This design was run with modified .lib files in place of the original ASAP7 PDK's. Gate delays, capacitances and power were changed (see the excerpt below), so these are not the results of the original ASAP7. The PDK's .lef, .gds and wire RC files are unchanged.

<file path="src/rtl/cplx_sync_fifo_if.sv">
`default_nettype none
// ============================================================================
// Module      : cplx_sync_fifo_if
// Description : Handshake/status bundle for the complex-sample sync FIFO.
//               master = producer/consumer side, slave = FIFO side.
// Revision    : 1.0 - initial release
// ============================================================================
interface cplx_sync_fifo_if #(
  parameter int FLOAT_LEN = 32,
  parameter int ADDR_LEN  = 3
);
  logic [2*FLOAT_LEN-1:0] din;
  logic                   wr_en;
  logic                   rd_en;
  logic [2*FLOAT_LEN-1:0] dout;
  logic                   dout_valid;
  logic                   full;
  logic                   empty;
  logic                   almost_full;
  logic                   almost_empty;
  logic [ADDR_LEN:0]      count;
  logic                   overflow;
  logic                   underflow;

  modport master (
    output din, wr_en, rd_en,
    input  dout, dout_valid, full, empty, almost_full, almost_empty,
           count, overflow, underflow
  );

  modport slave (
    input  din, wr_en, rd_en,
    output dout, dout_valid, full, empty, almost_full, almost_empty,
           count, overflow, underflow
  );
endinterface
`default_nettype wire

</file>
<file path="src/rtl/cplx_sync_fifo.sv">
`default_nettype none
// ============================================================================
// Module      : cplx_sync_fifo
// Description : Parametrised synchronous FIFO for packed {re, im} complex
//               samples with level, almost-full/empty and error flags.
//               Define CPLX_FIFO_FWFT_EN for first-word fall-through reads;
//               otherwise reads are registered with one cycle of latency.
// Revision    : 1.0 - initial release
// ============================================================================
module cplx_sync_fifo #(
  parameter int FLOAT_LEN = 32,
  parameter int ADDR_LEN  = 3,
  parameter int AF_LEVEL  = 6,
  parameter int AE_LEVEL  = 1
) (
  input  wire logic         clk,
  input  wire logic         rst,
  cplx_sync_fifo_if.slave   bus
);

  localparam int                c_WIDTH    = 2 * FLOAT_LEN;
  localparam int                c_DEPTH    = 1 << ADDR_LEN;
  localparam logic [ADDR_LEN:0] c_FULL_CNT = {1'b1, {ADDR_LEN{1'b0}}};
  localparam logic [ADDR_LEN:0] c_AF_CNT   = (ADDR_LEN+1)'(AF_LEVEL);
  localparam logic [ADDR_LEN:0] c_AE_CNT   = (ADDR_LEN+1)'(AE_LEVEL);

  logic [c_WIDTH-1:0]  r_mem [c_DEPTH];
  logic [ADDR_LEN-1:0] r_wr_ptr;
  logic [ADDR_LEN-1:0] r_rd_ptr;
  logic [ADDR_LEN:0]   r_count;
  logic                r_overflow;
  logic                r_underflow;

  logic w_full;
  logic w_empty;
  logic w_rd_acc;
  logic w_wr_acc;

  // Status flags are decoded from the registered occupancy only.
  assign w_full   = (r_count == c_FULL_CNT);
  assign w_empty  = (r_count == '0);
  // A write into a full FIFO is only legal when a read frees a slot the same cycle.
  assign w_rd_acc = bus.rd_en & ~w_empty;
  assign w_wr_acc = bus.wr_en & (~w_full | w_rd_acc);

  // Storage write port; contents are intentionally not cleared by reset.
  always_ff @(posedge clk) begin
    if (!rst && w_wr_acc) begin
      r_mem[r_wr_ptr] <= bus.din;
    end
  end

  // Pointers, occupancy and one-cycle error pulses.
  always_ff @(posedge clk or posedge rst) begin
    if (rst) begin
      r_wr_ptr    <= '0;
      r_rd_ptr    <= '0;
      r_count     <= '0;
      r_overflow  <= 1'b0;
      r_underflow <= 1'b0;
    end else begin
      if (w_wr_acc) begin
        r_wr_ptr <= r_wr_ptr + ADDR_LEN'(1);
      end
      if (w_rd_acc) begin
        r_rd_ptr <= r_rd_ptr + ADDR_LEN'(1);
      end
      case ({w_wr_acc, w_rd_acc})
        2'b10:   r_count <= r_count + (ADDR_LEN+1)'(1);
        2'b01:   r_count <= r_count - (ADDR_LEN+1)'(1);
        default: r_count <= r_count;
      endcase
      r_overflow  <= bus.wr_en & ~w_wr_acc;
      r_underflow <= bus.rd_en & ~w_rd_acc;
    end
  end

`ifdef CPLX_FIFO_FWFT_EN
  // Head of queue is always presented; rd_en acknowledges and pops it.
  assign bus.dout       = r_mem[r_rd_ptr];
  assign bus.dout_valid = ~w_empty;
`else
  logic [c_WIDTH-1:0] r_dout;
  logic               r_dout_valid;

  // Registered read port: sample appears one clock after an accepted read.
  always_ff @(posedge clk or posedge rst) begin
    if (rst) begin
      r_dout       <= '0;
      r_dout_valid <= 1'b0;
    end else begin
      if (w_rd_acc) begin
        r_dout <= r_mem[r_rd_ptr];
      end
      r_dout_valid <= w_rd_acc;
    end
  end

  assign bus.dout       = r_dout;
  assign bus.dout_valid = r_dout_valid;
`endif

  assign bus.full         = w_full;
  assign bus.empty        = w_empty;
  assign bus.almost_full  = (r_count >= c_AF_CNT);
  assign bus.almost_empty = (r_count <= c_AE_CNT);
  assign bus.count        = r_count;
  assign bus.overflow     = r_overflow;
  assign bus.underflow    = r_underflow;

endmodule
`default_nettype wire

</file>
<file path="src/flat_wrapper.sv">
// flat-port wrapper written by rule: the top's interface ports become plain ports
module cplx_sync_fifo_flat 
#(
  parameter int FLOAT_LEN = 32,
  parameter int ADDR_LEN  = 3,
  parameter int AF_LEVEL  = 6,
  parameter int AE_LEVEL  = 1
)
  (clk, rst, bus_din, bus_wr_en, bus_rd_en, bus_dout, bus_dout_valid, bus_full, bus_empty, bus_almost_full, bus_almost_empty, bus_count, bus_overflow, bus_underflow);
  cplx_sync_fifo_if #(.FLOAT_LEN(FLOAT_LEN), .ADDR_LEN(ADDR_LEN)) bus_i ();
  input  wire logic clk;
  input  wire logic rst;
  input wire logic [$bits(bus_i.din)-1:0] bus_din;
  input wire logic [$bits(bus_i.wr_en)-1:0] bus_wr_en;
  input wire logic [$bits(bus_i.rd_en)-1:0] bus_rd_en;
  output wire logic [$bits(bus_i.dout)-1:0] bus_dout;
  output wire logic [$bits(bus_i.dout_valid)-1:0] bus_dout_valid;
  output wire logic [$bits(bus_i.full)-1:0] bus_full;
  output wire logic [$bits(bus_i.empty)-1:0] bus_empty;
  output wire logic [$bits(bus_i.almost_full)-1:0] bus_almost_full;
  output wire logic [$bits(bus_i.almost_empty)-1:0] bus_almost_empty;
  output wire logic [$bits(bus_i.count)-1:0] bus_count;
  output wire logic [$bits(bus_i.overflow)-1:0] bus_overflow;
  output wire logic [$bits(bus_i.underflow)-1:0] bus_underflow;
  assign bus_i.din = bus_din;
  assign bus_i.wr_en = bus_wr_en;
  assign bus_i.rd_en = bus_rd_en;
  assign bus_dout = bus_i.dout;
  assign bus_dout_valid = bus_i.dout_valid;
  assign bus_full = bus_i.full;
  assign bus_empty = bus_i.empty;
  assign bus_almost_full = bus_i.almost_full;
  assign bus_almost_empty = bus_i.almost_empty;
  assign bus_count = bus_i.count;
  assign bus_overflow = bus_i.overflow;
  assign bus_underflow = bus_i.underflow;
  cplx_sync_fifo #(.FLOAT_LEN(FLOAT_LEN), .ADDR_LEN(ADDR_LEN), .AF_LEVEL(AF_LEVEL), .AE_LEVEL(AE_LEVEL)) u_core (.clk(clk), .rst(rst), .bus(bus_i));
endmodule
</file>
<file path="config.mk">
export PLATFORM = asap7
export DESIGN_NAME = cplx_sync_fifo_flat
export DESIGN_NICKNAME = d
export VERILOG_FILES = /design/src/rtl/cplx_sync_fifo_if.sv /design/src/rtl/cplx_sync_fifo.sv /design/src/flat_wrapper.sv
export SDC_FILE = /design/constraint.sdc
export NUM_CORES = 1
export LEC_CHECK = 0
export BUFFER_PORTS_ARGS = -buffer_cell BUFx2_ASAP7_75t_R
export CORE_MARGIN = 0.75
export CORE_UTILIZATION = 35
export CORNER = WC
export CTS_CLUSTER_DIAMETER = 10
export DETAILED_ROUTE_END_ITERATION = 6
export GPL_ROUTABILITY_DRIVEN = 0
export PLACE_DENSITY_LB_ADDON = 0.1
export SLEW_MARGIN = 40
export SYNTH_ARGS = -nofsm -noshare
export SYNTH_HDL_FRONTEND = slang
export SYNTH_SLANG_ARGS = --single-unit
export WC_NLDM_LIB_FILES = /design/modified/asap7sc7p5t_AO_RVT_SS_nldm_211120.lib /design/modified/asap7sc7p5t_INVBUF_RVT_SS_nldm_220122.lib /design/modified/asap7sc7p5t_OA_RVT_SS_nldm_211120.lib /design/modified/asap7sc7p5t_SIMPLE_RVT_SS_nldm_211120.lib /design/modified/asap7sc7p5t_SEQ_RVT_SS_nldm_220123.lib
</file>
<file path="constraint.sdc">
# times in ps, capacitances in fF
create_clock -name clk -period 820 [get_ports clk]
set_input_delay 205 -clock clk [delete_from_list [all_inputs] [get_ports clk]]
set_output_delay 205 -clock clk [all_outputs]
set_load 2 [all_outputs]
</file>
<file path="asap7_excerpts/config.mk">
# From asap7/config.mk (excerpt)
# The design's config.mk overrides what is set with ?=.
export DONT_USE_CELLS          = *x1p*_ASAP7* *xp*_ASAP7*
export DONT_USE_CELLS          += SDF* ICG*
export IO_PLACER_H             ?= M4
export IO_PLACER_V             ?= M5
export MIN_ROUTING_LAYER       ?= M2
export MIN_CLK_ROUTING_LAYER   ?= M4
export MAX_ROUTING_LAYER       ?= M7
</file>
<file path="asap7_excerpts/tech.lef">
# From asap7/lef/asap7_tech_1x_201209.lef (excerpt)
LAYER M2
  TYPE ROUTING ;
  DIRECTION HORIZONTAL ;
  WIDTH 0.018 ;
  PITCH 0.045 0.036 ;
END M2
LAYER M3
  TYPE ROUTING ;
  DIRECTION VERTICAL ;
  PITCH 0.036 ;
  WIDTH 0.018 ;
END M3
LAYER M4
  TYPE ROUTING ;
  DIRECTION HORIZONTAL ;
  PITCH 0.048 ;
  WIDTH 0.024 ;
END M4
LAYER M5
  TYPE ROUTING ;
  DIRECTION VERTICAL ;
  PITCH 0.048 ;
  WIDTH 0.024 ;
END M5
LAYER M6
  TYPE ROUTING ;
  DIRECTION HORIZONTAL ;
  PITCH 0.064 ;
  WIDTH 0.032 ;
END M6
LAYER M7
  TYPE ROUTING ;
  DIRECTION VERTICAL ;
  PITCH 0.064 ;
  WIDTH 0.032 ;
  TYPE ROUTING ;
  DIRECTION VERTICAL ;
END M7
# From asap7/lef/asap7sc7p5t_28_R_1x_220121a.lef (excerpt)
SITE asap7sc7p5t
  CLASS CORE ;
  SIZE 0.054 BY 0.270 ;
END asap7sc7p5t
</file>
<file path="asap7_excerpts/setRC.tcl">
# From asap7/setRC.tcl (excerpt)
# Resistance in kohm and capacitance in fF, per um of wire. Final timing uses extracted values instead.
set_layer_rc -layer M2 -resistance 4.62311E-02 -capacitance 1.84542E-01
set_layer_rc -layer M3 -resistance 3.63251E-02 -capacitance 1.53955E-01
set_layer_rc -layer M4 -resistance 2.03083E-02 -capacitance 1.89434E-01
set_layer_rc -layer M5 -resistance 1.93005E-02 -capacitance 1.71593E-01
set_layer_rc -layer M6 -resistance 1.18619E-02 -capacitance 1.76146E-01
set_layer_rc -layer M7 -resistance 1.25311E-02 -capacitance 1.47030E-01
set_wire_rc -signal -resistance 3.23151E-02 -capacitance 1.73323E-01
set_wire_rc -clock -resistance 5.13971E-02 -capacitance 1.44549E-01
</file>
<file path="asap7_excerpts/modified/cells.lib">
/* Modified .lib (not the original ASAP7 values) */
/* An excerpt, not the whole library; the values are the modified ones that the flow read. Cells:
   for some kinds of gate, the type with the most instances after synthesis. Some cells of the worst
   setup path after synthesis are included. Delay tables are given for some arcs of that path, cut
   to the rows and columns near its slews and loads. Of an arc's conditions, only those that set its
   delay on the path are kept. The other tables are samples, cut to their first index points. Units
   and nominal conditions, the same in each file, are given once. Everything else is left out. */
/* /design/modified/asap7sc7p5t_AO_RVT_SS_nldm_211120.lib (modified) */
library (asap7sc7p5t_AO_RVT_SS_nldm_211120) {
  delay_model : table_lookup;
  capacitive_load_unit (1,ff);
  leakage_power_unit : "1pW";
  time_unit : "1ps";
  voltage_unit : "1V";
  nom_voltage : 0.63;
  lu_table_template (delay_template_7x7_x1) {
    variable_1 : input_net_transition;
    variable_2 : total_output_net_capacitance;
  }
  power_lut_template (power_template_7x7_x1) {
    variable_1 : input_transition_time;
    variable_2 : total_output_net_capacitance;
  }
  cell (AO21x1_ASAP7_75t_R) {
    area : 0.08748;
    leakage_power () {
      value : 4020.84;
    }
    pin (Y) {
      direction : output;
      function : "(A1 * A2) + (B)";
      timing () {
        related_pin : "B";
        timing_sense : positive_unate;
        timing_type : combinational;
        when : "(!A1 * A2)";
        cell_rise (delay_template_7x7_x1) {
          index_1 ("10, 20");
          index_2 ("0.72, 1.44, 2.88");
          values ( \
            "21.2668, 26.1451, 35.4786", \
            "24.7536, 29.6275, 38.9952" \
          );
        }
      }
      internal_power () {
        related_pin : "B";
        when : "(!A1 * !A2)";
        rise_power (power_template_7x7_x1) {
          index_1 ("5, 10");
          index_2 ("0.72, 1.44, 2.88");
          values ( \
            "0.0660539, 0.0682208, 0.0698768", \
            "0.0641406, 0.0663913, 0.0682038" \
          );
        }
      }
    }
    pin (A1) {
      direction : input;
      capacitance : 0.38588;
    }
    pin (A2) {
      direction : input;
      capacitance : 0.396189;
    }
    pin (B) {
      direction : input;
      capacitance : 0.396856;
    }
  }
}
/* /design/modified/asap7sc7p5t_INVBUF_RVT_SS_nldm_220122.lib (modified) */
library (asap7sc7p5t_INVBUF_RVT_SS_nldm_211120) {
  lu_table_template (delay_template_7x7_x1) {
    variable_1 : input_net_transition;
    variable_2 : total_output_net_capacitance;
  }
  power_lut_template (power_template_7x7_x1) {
    variable_1 : input_transition_time;
    variable_2 : total_output_net_capacitance;
  }
  cell (BUFx2_ASAP7_75t_R) {
    area : 0.0729;
    leakage_power () {
      value : 2847.71;
    }
    pin (Y) {
      direction : output;
      function : "A";
      timing () {
        related_pin : "A";
        timing_sense : positive_unate;
        timing_type : combinational;
        cell_rise (delay_template_7x7_x1) {
          index_1 ("10, 20, 40, 80");
          index_2 ("1.44, 2.88, 5.76");
          values ( \
            "16.8347, 20.2404, 26.3596", \
            "19.1341, 22.5091, 28.6975", \
            "23.4893, 26.8774, 33.0716", \
            "30.0118, 33.4954, 39.7708" \
          );
        }
      }
      internal_power () {
        related_pin : "A";
        rise_power (power_template_7x7_x1) {
          index_1 ("5, 10");
          index_2 ("1.44, 2.88");
          values ( \
            "0.195816, 0.204735", \
            "0.193109, 0.201729" \
          );
        }
      }
    }
    pin (A) {
      direction : input;
      capacitance : 0.53689;
    }
  }
  cell (INVx1_ASAP7_75t_R) {
    area : 0.04374;
    leakage_power () {
      value : 1421.39;
    }
    pin (Y) {
      direction : output;
      function : "!A";
      timing () {
        related_pin : "A";
        timing_sense : negative_unate;
        timing_type : combinational;
        cell_rise (delay_template_7x7_x1) {
          index_1 ("5, 10, 20");
          index_2 ("11.52, 23.04, 46.08");
          values ( \
            "49.8436, 96.2079, 188.885", \
            "50.9595, 97.3167, 190.007", \
            "53.226, 99.6131, 192.167" \
          );
        }
      }
    }
    pin (A) {
      direction : input;
      capacitance : 0.567191;
    }
  }
}
/* /design/modified/asap7sc7p5t_OA_RVT_SS_nldm_211120.lib (modified) */
library (asap7sc7p5t_OA_RVT_SS_nldm_211120) {
  lu_table_template (delay_template_7x7_x1) {
    variable_1 : input_net_transition;
    variable_2 : total_output_net_capacitance;
  }
  cell (OA211x2_ASAP7_75t_R) {
    area : 0.11664;
    leakage_power () {
      value : 3187.5;
    }
    pin (Y) {
      direction : output;
      function : "(A1 * B * C) + (A2 * B * C)";
      timing () {
        related_pin : "A1";
        timing_sense : positive_unate;
        timing_type : combinational;
        cell_rise (delay_template_7x7_x1) {
          index_1 ("5, 10");
          index_2 ("1.44, 2.88, 5.76");
          values ( \
            "45.0223, 52.7865, 65.7831", \
            "46.6735, 54.4186, 67.4309" \
          );
        }
      }
    }
    pin (A1) {
      direction : input;
      capacitance : 0.479669;
    }
    pin (A2) {
      direction : input;
      capacitance : 0.510287;
    }
    pin (B) {
      direction : input;
      capacitance : 0.386839;
    }
    pin (C) {
      direction : input;
      capacitance : 0.397665;
    }
  }
}
/* /design/modified/asap7sc7p5t_SIMPLE_RVT_SS_nldm_211120.lib (modified) */
library (asap7sc7p5t_SIMPLE_RVT_SS_nldm_211120) {
  lu_table_template (delay_template_7x7_x1) {
    variable_1 : input_net_transition;
    variable_2 : total_output_net_capacitance;
  }
  cell (AND3x1_ASAP7_75t_R) {
    area : 0.08748;
    pin (Y) {
      direction : output;
      function : "(A * B * C)";
      timing () {
        related_pin : "B";
        timing_sense : positive_unate;
        timing_type : combinational;
        cell_rise (delay_template_7x7_x1) {
          index_1 ("160, 320");
          index_2 ("2.88, 5.76");
          values ( \
            "80.4346, 100.396", \
            "98.739, 118.928" \
          );
        }
      }
    }
    pin (A) {
      direction : input;
      capacitance : 0.427961;
    }
    pin (B) {
      direction : input;
      capacitance : 0.398684;
    }
    pin (C) {
      direction : input;
      capacitance : 0.398068;
    }
  }
  cell (AND4x1_ASAP7_75t_R) {
    area : 0.10206;
    leakage_power () {
      value : 2047.43;
    }
    pin (Y) {
      direction : output;
      function : "(A * B * C * D)";
      timing () {
        related_pin : "D";
        timing_sense : positive_unate;
        timing_type : combinational;
        cell_rise (delay_template_7x7_x1) {
          index_1 ("20, 40, 80");
          index_2 ("0.72, 1.44");
          values ( \
            "47.8209, 54.5349", \
            "51.2846, 57.9633", \
            "56.8446, 63.7516" \
          );
        }
      }
    }
    pin (A) {
      direction : input;
      capacitance : 0.431388;
    }
    pin (B) {
      direction : input;
      capacitance : 0.398534;
    }
    pin (C) {
      direction : input;
      capacitance : 0.395701;
    }
    pin (D) {
      direction : input;
      capacitance : 0.410655;
    }
  }
  cell (NAND2x1_ASAP7_75t_R) {
    area : 0.08748;
    leakage_power () {
      value : 2029.6;
    }
    pin (Y) {
      direction : output;
      function : "(!A) + (!B)";
      timing () {
        related_pin : "A";
        timing_sense : negative_unate;
        timing_type : combinational;
        cell_rise (delay_template_7x7_x1) {
          index_1 ("5, 10");
          index_2 ("0.72, 1.44");
          values ( \
            "16.6058, 21.8713", \
            "18.4298, 23.7405" \
          );
        }
      }
    }
    pin (A) {
      direction : input;
      capacitance : 1.03589;
    }
    pin (B) {
      direction : input;
      capacitance : 1.03538;
    }
  }
  cell (NOR2x1_ASAP7_75t_R) {
    area : 0.08748;
    leakage_power () {
      value : 2434.55;
    }
    pin (Y) {
      direction : output;
      function : "(!A * !B)";
      timing () {
        related_pin : "A";
        timing_sense : negative_unate;
        timing_type : combinational;
        cell_rise (delay_template_7x7_x1) {
          index_1 ("5, 10");
          index_2 ("0.72, 1.44");
          values ( \
            "9.2035, 12.2726", \
            "10.2807, 13.3725" \
          );
        }
      }
    }
    pin (A) {
      direction : input;
      capacitance : 0.949607;
    }
    pin (B) {
      direction : input;
      capacitance : 0.965211;
    }
  }
  cell (OR3x1_ASAP7_75t_R) {
    area : 0.08748;
    leakage_power () {
      value : 2091.03;
    }
    pin (Y) {
      direction : output;
      function : "(A) + (B) + (C)";
      timing () {
        related_pin : "A";
        timing_sense : positive_unate;
        timing_type : combinational;
        cell_rise (delay_template_7x7_x1) {
          index_1 ("5, 10, 20");
          index_2 ("0.72, 1.44, 2.88");
          values ( \
            "21.9459, 27.5056, 38.1591", \
            "23.9354, 29.5225, 40.2262", \
            "27.9031, 33.4605, 44.0425" \
          );
        }
      }
    }
    pin (A) {
      direction : input;
      capacitance : 0.477786;
    }
    pin (B) {
      direction : input;
      capacitance : 0.444486;
    }
    pin (C) {
      direction : input;
      capacitance : 0.444939;
    }
  }
  cell (TIEHIx1_ASAP7_75t_R) {
    area : 0.04374;
    leakage_power () {
      value : 2.30218;
    }
    pin (H) {
      direction : output;
      function : "1";
    }
  }
  cell (XNOR2x2_ASAP7_75t_R) {
    area : 0.16038;
    leakage_power () {
      value : 6461.52;
    }
    pin (Y) {
      direction : output;
      function : "(A * B) + (!A * !B)";
      timing () {
        related_pin : "A";
        timing_sense : positive_unate;
        timing_type : combinational;
        when : "B";
        cell_rise (delay_template_7x7_x1) {
          index_1 ("5, 10");
          index_2 ("1.44, 2.88, 5.76");
          values ( \
            "22.2359, 26.3395, 33.4299", \
            "23.1587, 27.2638, 34.3548" \
          );
        }
      }
    }
    pin (A) {
      direction : input;
      capacitance : 0.703709;
    }
    pin (B) {
      direction : input;
      capacitance : 0.669857;
    }
  }
}
/* /design/modified/asap7sc7p5t_SEQ_RVT_SS_nldm_220123.lib (modified) */
library (asap7sc7p5t_SEQ_RVT_SS_nldm_220123) {
  lu_table_template (delay_template_7x7) {
    variable_1 : input_net_transition;
    variable_2 : total_output_net_capacitance;
  }
  power_lut_template (passive_power_template_7x1) {
    variable_1 : input_transition_time;
  }
  cell (DFFHQNx1_ASAP7_75t_R) {
    area : 0.2916;
    leakage_power () {
      value : 5918.69;
    }
    pin (QN) {
      direction : output;
      function : "IQN";
      timing () {
        related_pin : "CLK";
        timing_sense : non_unate;
        timing_type : rising_edge;
        cell_rise (delay_template_7x7) {
          index_1 ("5, 10, 20");
          index_2 ("0.72, 1.44");
          values ( \
            "79.2275, 88.0149", \
            "81.3056, 90.087", \
            "85.5378, 94.3136" \
          );
        }
      }
    }
    pin (CLK) {
      direction : input;
      capacitance : 0.379642;
      internal_power () {
        when : "(!D * !QN)";
        fall_power (passive_power_template_7x1) {
          index_1 ("5, 10");
          values ( \
            "0.586693, 0.583959" \
          );
        }
      }
    }
    pin (D) {
      direction : input;
      capacitance : 0.446017;
    }
    ff (IQN,IQNN) {
      clocked_on : "CLK";
      next_state : "!D";
    }
  }
}
</file>
# results with the modified .lib
After elaboration in Yosys (flattened, before gate mapping):

Memories as Yosys holds them, arrays and structs flattened. A register that Yosys moved wholly into a read port is not among the register bits.
Index checks and enable logic that the tools add are counted.

* bits of input ports: 68
* register bits: 13
* memories kept: 1
* logic and storage cells: 32
* memory bits (writable): 512

Memories
* u_core.r_mem: depth 8, width 64, read ports 1, clocked after memory_dff 1, write ports 1, RTL line cplx_sync_fifo.sv:27 `logic [c_WIDTH-1:0] r_mem [c_DEPTH];`

* reductions and logical operators: 4
* equality and inequality tests: 3
* order comparisons: 2
* add/subtract/negate cells: 4
* bitwise operators: 9
* multiplexer cells: 3

Operators with widths (number)
* $pmux 4 s2: 1
* $add 3x1->3 const B: 2
* $add 4x1->4 const B: 1
* $and 1x1->1: 4
* $eq 4x4->1 const B: 1
* $ge 4x3->1 const B: 1
* $le 4x1->1 const B: 1
* $logic_not 4->1: 1
* $not 1->1: 4
* $sub 4x1->4 const B: 1
* $eq 2x1->1 const B: 1
* $eq 2x2->1 const B: 1
* $mux 1: 2
* $reduce_bool 2->1: 1
* $logic_and 1x1->1: 1
* $logic_not 1->1: 1
* $or 1x1->1: 1

Longest topological paths before layout:

* depth in word-level cells: 8
* depth in mapped cells: 9
* depth with buffers taken out: 4

Least setup slack after synthesis:

Ideal clock, no wire load.

* path type: input -> register
* start point: input rst
* end point: memory u_core.r_mem[3][10] (netlist name)
* data arrival time: 656.2 ps
* cell stages on the path: 7
* required time: 789.6 ps
* setup slack: 133.4 ps
* path buffers: 3
* cells stage by stage: INVx1 > AND3x1 > BUFx2 > BUFx2 > AND4x1 > AO21x1 > BUFx2

* longest elaborated chain between the ends: 4

Ends and longest elaborated chain
* start: declaration: RTL line flat_wrapper.sv:12 `input wire logic rst;`
* $logic_not 1->1: RTL line cplx_sync_fifo.sv:48 `if (!rst && w_wr_acc) begin`
* $logic_and 1x1->1: RTL line cplx_sync_fifo.sv:48
* $mux 1: RTL line cplx_sync_fifo.sv:48
* $mux 1 (implied by the code): RTL line cplx_sync_fifo.sv:49 `r_mem[r_wr_ptr] <= bus.din;`
* end: declaration: RTL line cplx_sync_fifo.sv:27

Every way passes these cells.

Worst setup path in the final report:

* start point: register u_core.r_count[1] (netlist: u_core.bus.count[1])
* end point: memory u_core.r_mem[3][44] (netlist name)

* longest elaborated chain between the ends: 8

Ends and longest elaborated chain
* start: declaration: RTL line cplx_sync_fifo.sv:30 `logic [ADDR_LEN:0] r_count;`
* start signal: assignment: RTL line cplx_sync_fifo.sv:69 `2'b10: r_count <= r_count + (ADDR_LEN+1)'(1);`
* start signal: assignment: RTL line cplx_sync_fifo.sv:70 `2'b01: r_count <= r_count - (ADDR_LEN+1)'(1);`
* start signal: assignment: RTL line cplx_sync_fifo.sv:71 `default: r_count <= r_count;`
* $logic_not 4->1: RTL line cplx_sync_fifo.sv:41 `assign w_empty = (r_count == '0);`
* $not 1->1: RTL line cplx_sync_fifo.sv:43 `assign w_rd_acc = bus.rd_en & ~w_empty;`
* $and 1x1->1: RTL line cplx_sync_fifo.sv:43
* $or 1x1->1 *: RTL line cplx_sync_fifo.sv:44 `assign w_wr_acc = bus.wr_en & (~w_full | w_rd_acc);`
* $and 1x1->1 *: RTL line cplx_sync_fifo.sv:44
* $logic_and 1x1->1 *: RTL line cplx_sync_fifo.sv:48
* $mux 1 *: RTL line cplx_sync_fifo.sv:48
* $mux 1 (implied by the code) *: RTL line cplx_sync_fifo.sv:49

Mark *: on every way between the ends. The rest lies on a longest branch, timed or not.

Use of the excerpt's cells after synthesis:

Instances and area
* BUFx2: number 811, area of all instances 59.122 um2
* AO21x1: number 771, area of all instances 67.447 um2
* INVx1: number 590, area of all instances 25.807 um2
* AND4x1: number 517, area of all instances 52.765 um2
* DFFHQNx1: number 512, area of all instances 149.299 um2
* NAND2x1: number 196, area of all instances 17.146 um2
* NOR2x1: number 131, area of all instances 11.460 um2
* OA211x2: number 130, area of all instances 15.163 um2
* AND3x1: number 9, area of all instances 0.787 um2
* XNOR2x2: number 5, area of all instances 0.802 um2
* OR3x1: number 5, area of all instances 0.437 um2
* TIEHIx1: number 1, area of all instances 0.044 um2
* other types (19): number 197, area of all instances 50.534 um2
* all cells: number 3875, area of all instances 450.814 um2

Slew, load and delay along the worst setup path after synthesis:

Ideal clock, no wire load.

* path type: input -> register
* input arrival: 205.0 ps

Arc by arc
* INVx1: timing arc A->Y, edge in and out fall->rise, input transition 0.0 ps, load capacitance 47.71 fF, arc delay 194.3 ps, arrival at the output 399.3 ps
* AND3x1: timing arc B->Y, edge in and out rise->rise, input transition 426.1 ps, load capacitance 3.01 fF, arc delay 111.8 ps, arrival at the output 511.1 ps
* BUFx2: timing arc A->Y, edge in and out rise->rise, input transition 60.4 ps, load capacitance 4.86 fF, arc delay 34.6 ps, arrival at the output 545.6 ps
* BUFx2: timing arc A->Y, edge in and out rise->rise, input transition 26.3 ps, load capacitance 4.11 fF, arc delay 26.5 ps, arrival at the output 572.2 ps
* AND4x1: timing arc D->Y, edge in and out rise->rise, input transition 22.4 ps, load capacitance 0.39 fF, arc delay 45.2 ps, arrival at the output 617.4 ps
* AO21x1: timing arc B->Y, edge in and out rise->rise, input transition 19.1 ps, load capacitance 0.54 fF, arc delay 23.2 ps, arrival at the output 640.6 ps
* BUFx2: timing arc A->Y, edge in and out rise->rise, input transition 14.8 ps, load capacitance 0.45 fF, arc delay 15.6 ps, arrival at the output 656.2 ps

* data arrival time: 656.2 ps
* required time: 789.6 ps
* setup slack: 133.4 ps

# results with the modified .lib
==> impl_summary.md <==
Clocking
The source-to-sink clock delay at the later pin of the worst-skew pair is 87 ps. The TritonCTS sink count is 589. Clock-pin slew was measured on the worst setup and hold paths at 14 ps.

The cts-stage hold buffer count is 0. The CTS H-tree depth is 2. Counting along the longest clock path gives a buffer depth of 3. The clock tree root buffer cell is BUFx8. The CTS tree is done.

The number of buffers added by the clock tree synthesis step is 37. Gates resized during post-CTS repair numbered 0. The number of setup buffers added after CTS is 0.

Yosys
The yosys synthesis warning count is 1. For this run, the leading register cell type out of synthesis is DFFHQNx1. The number of different library cells used by synthesis comes to 31. The synthesized area per cell is 0.116 um^2. The cell area after synthesis is 451 um^2. The async set-or-reset flop fraction in the synthesized netlist is 13.1%.

Summing the sequential cell areas from Yosys gives 39.6% of the chip area. The cell count after synthesis is 3875. In this run, synthesis produced a sequential element count of 589.

Final layout
With fillers left out, the area of the finished cells amounts to 446 um^2. The count of inserted antenna diode cells is 0. The library cells used most frequently in the layout, excluding fill and tap cells, are AO21x1, INVx1, AND4x1. The finished layout holds 3756 standard cells, fillers aside.

The post-route netlist has 15.6% of its cells at a drive strength greater than 1. The synthesis-to-finish area growth is -0.996%. In the final design database the tool counted 3465 nets. The most common cell after layout, fill and taps aside is AO21x1.

Timing
At the pin with the least slew margin, the transition time is 181 ps. The final number of hold-violating endpoints is 0. The top achievable clock speed is 1650 MHz. Setup violations remaining at the end of the flow were counted as 0. Subtracting the final worst setup slack from the clock period gives 604 ps.

Setup repair after global routing left no endpoint under its margin. In the final timing run, aggregate negative setup slack is 0 ps. The maximum clock skew at final layout is 9.36 ps. The final critical path takes up 73.7% of the cycle. Measured against its own limit, the worst slew margin works out to 43.3%. The number of pins exceeding their max-slew limit in the final report is 0.

Floorplan
After floorplanning, the core was sized to cover 1280 um^2. 143 I/O pins were placed. The floorplan die height is 37.4 um.

Row generation in the floorplan step produced 132 rows. Measured along the x axis, the die boundary spans 37.4 um. The die covers 1400 um^2. The effective utilization at floorplan is 35.3%.

Global routing
The first global-routing pass estimated 16700 um of wire. The combined global-route utilization of all metal layers is 9.56%. The sum of overflow across all layers after global routing is 0. The largest net degree at the start of global routing is 157. The number of global-route vias before repair is 27298.

Pwr
The total power density per cell area is 8570 nW/um^2. Across the VDD grid, the largest voltage drop is 2.54 mV. For this design the static power due to leakage is 9.46 uW.

Drt
After detailed routing, the number of remaining DRC violations is 0. The average wire length per cell after detail routing is 3.04 um. The first TritonRoute pass finished after 4 iterations. The final route contains 30583 vias. The final wirelength is 11400 um. The number of nets with antenna violations after detailed routing is 0. After the first detailed-routing iteration, the DRC count stood at 702.

The routed via count divided by cell count is 8.14.

Critical path
For the worst setup path, the data arrival time is 663 ps. In this run the worst path has a maximum fanout of 120. The signal on the critical path passes through NAND2x1, OR4x2, BUFx5, BUFx5, AND4x1, AO21x1.

At the worst endpoint, the required time is 878 ps. The element type at the critical path end is a register. The slowest stage of the critical path is the DFFASRHQNx1 cell. The stage delay of the slowest cell on the critical path is 146 ps. The most numerous cell type found on the critical path is BUFx5.

The startpoint-to-endpoint class of the critical path is register to register. STA classifies the critical path startpoint as a register.

Placed design
The placed instances occupy a cell area of 428 um^2. Including well taps, the total number of placed cells is 3674. Port buffering added 142 buffers. Detailed placement finished with a half-perimeter wire length of 6510 um.

Job
The number of maximum-capacitance violations is 0.

Run status
The flow ran to the end, and the final reports show no timing, DRC or antenna violations.

Worst hold path
The path class of the tightest hold or removal check is register to register.
## path summary, 6_finish.rpt
check	endpoint	from	slack, ps	cells past startpoint
setup reg to reg	u_core.r_mem[3][44]	u_core.bus.count[1]	216	6
setup / recovery	u_core.r_mem[3][44]	u_core.bus.count[1]	216	6
max in group asynchronous	u_core.bus.dout[29]	rst	539	3
hold / removal	u_core.r_mem[2][35]	u_core.r_mem[2][35]	96	2
hold reg to reg	u_core.r_mem[2][35]	u_core.r_mem[2][35]	96	2
min in group asynchronous	u_core.bus.dout[46]	rst	142	2
## synthesized netlist by cell type, drive strengths merged, types with 2 or more instances
cell       number  share of area, %
BUF           838                14
AO21          771                15
INV           591               5.7
AND4          517                12
DFFHQN        512                33
NAND2         196               3.8
NOR2          131               2.5
OA211         130               3.4
DFFASRHQN      77               6.5
OA31           64               3.1
AND3            9              0.17
NAND3           9              0.55
AND2            7              0.14
OR3             5             0.097
XNOR2           5              0.18
OAI21           2             0.052
OR2             2             0.039
OR4             2             0.045
## flip-flops by register name, indices dropped and copies added (netlist names)
name and count:
u_core.bus.underflow 1, u_core.bus.dout 64, u_core.bus.count 4, u_core.bus.dout_valid 1, u_core.r_wr_ptr 3, u_core.bus.overflow 1, u_core.r_mem 512, u_core.r_rd_ptr 3
## critical path, delay by kind of cell (launching register included)
kind / cells / cell delay (ps)
AND/OR/NAND/NOR: 3 / 214
AO/OA/AOI/OAI: 1 / 26
flip-flops: 1 / 146
buffers and inverters: 2 / 139
## per-stage QoR
step	setup WS [ps]	utilization [%]	total power (uW)	hold WS [ps]
CTS	230	34.6	3820	95.9
global placement	178	32.6	3090	95.5
detailed placement	174	33.5	3180	95.4
global route	197	34.9	3950	97.4
floorplan	133	-	3300	101
finish	216	34.9	3820	95.5
## logic make-up (layout without fill, tap and decap cells)
kind of cell,Yosys count,after routing,share of synthesized area (%)
buf+inv,1429,903,19.5
compound gates,970,970,21.6
other cells,1,77,0.00970
xor+xnor,6,6,0.213
simple gates,880,880,19.2
flops,589,589,39.6
## report_power, final
| group | switching (uW) | leakage [uW] | internal, uW |
|---|---|---|---|
| clock | 239 | 0.486 | 396 |
| sequential | 174 | 3.19 | 1640 |
| combinational | 636 | 5.78 | 732 |
| total | 1050 | 9.46 | 2760 |
## cell type report
cell class,count,area (um^2)
tie cells,77,3.37
clock inverters,14,1.55
inverters,591,25.9
multi-input cells,1856,185
well taps,331,9.65
clock buffers,53,13.7
flip-flops and latches,589,178
fillers,5997,832
repair buffers,245,29.1
## layer usage
layer / wire, um / track usage (%) / up-vias
M5: 196 / 1.28 / 0
M2: 5010 / 24.1 / 17415
M4: 908 / 2.21 / 153
M6: 0 / 0 / 0
M1: - / - / 11413
M7: 0 / 0 / -
M3: 5330 / 19.0 / 1602
Note: power is estimated with default switching activity, not from simulation.
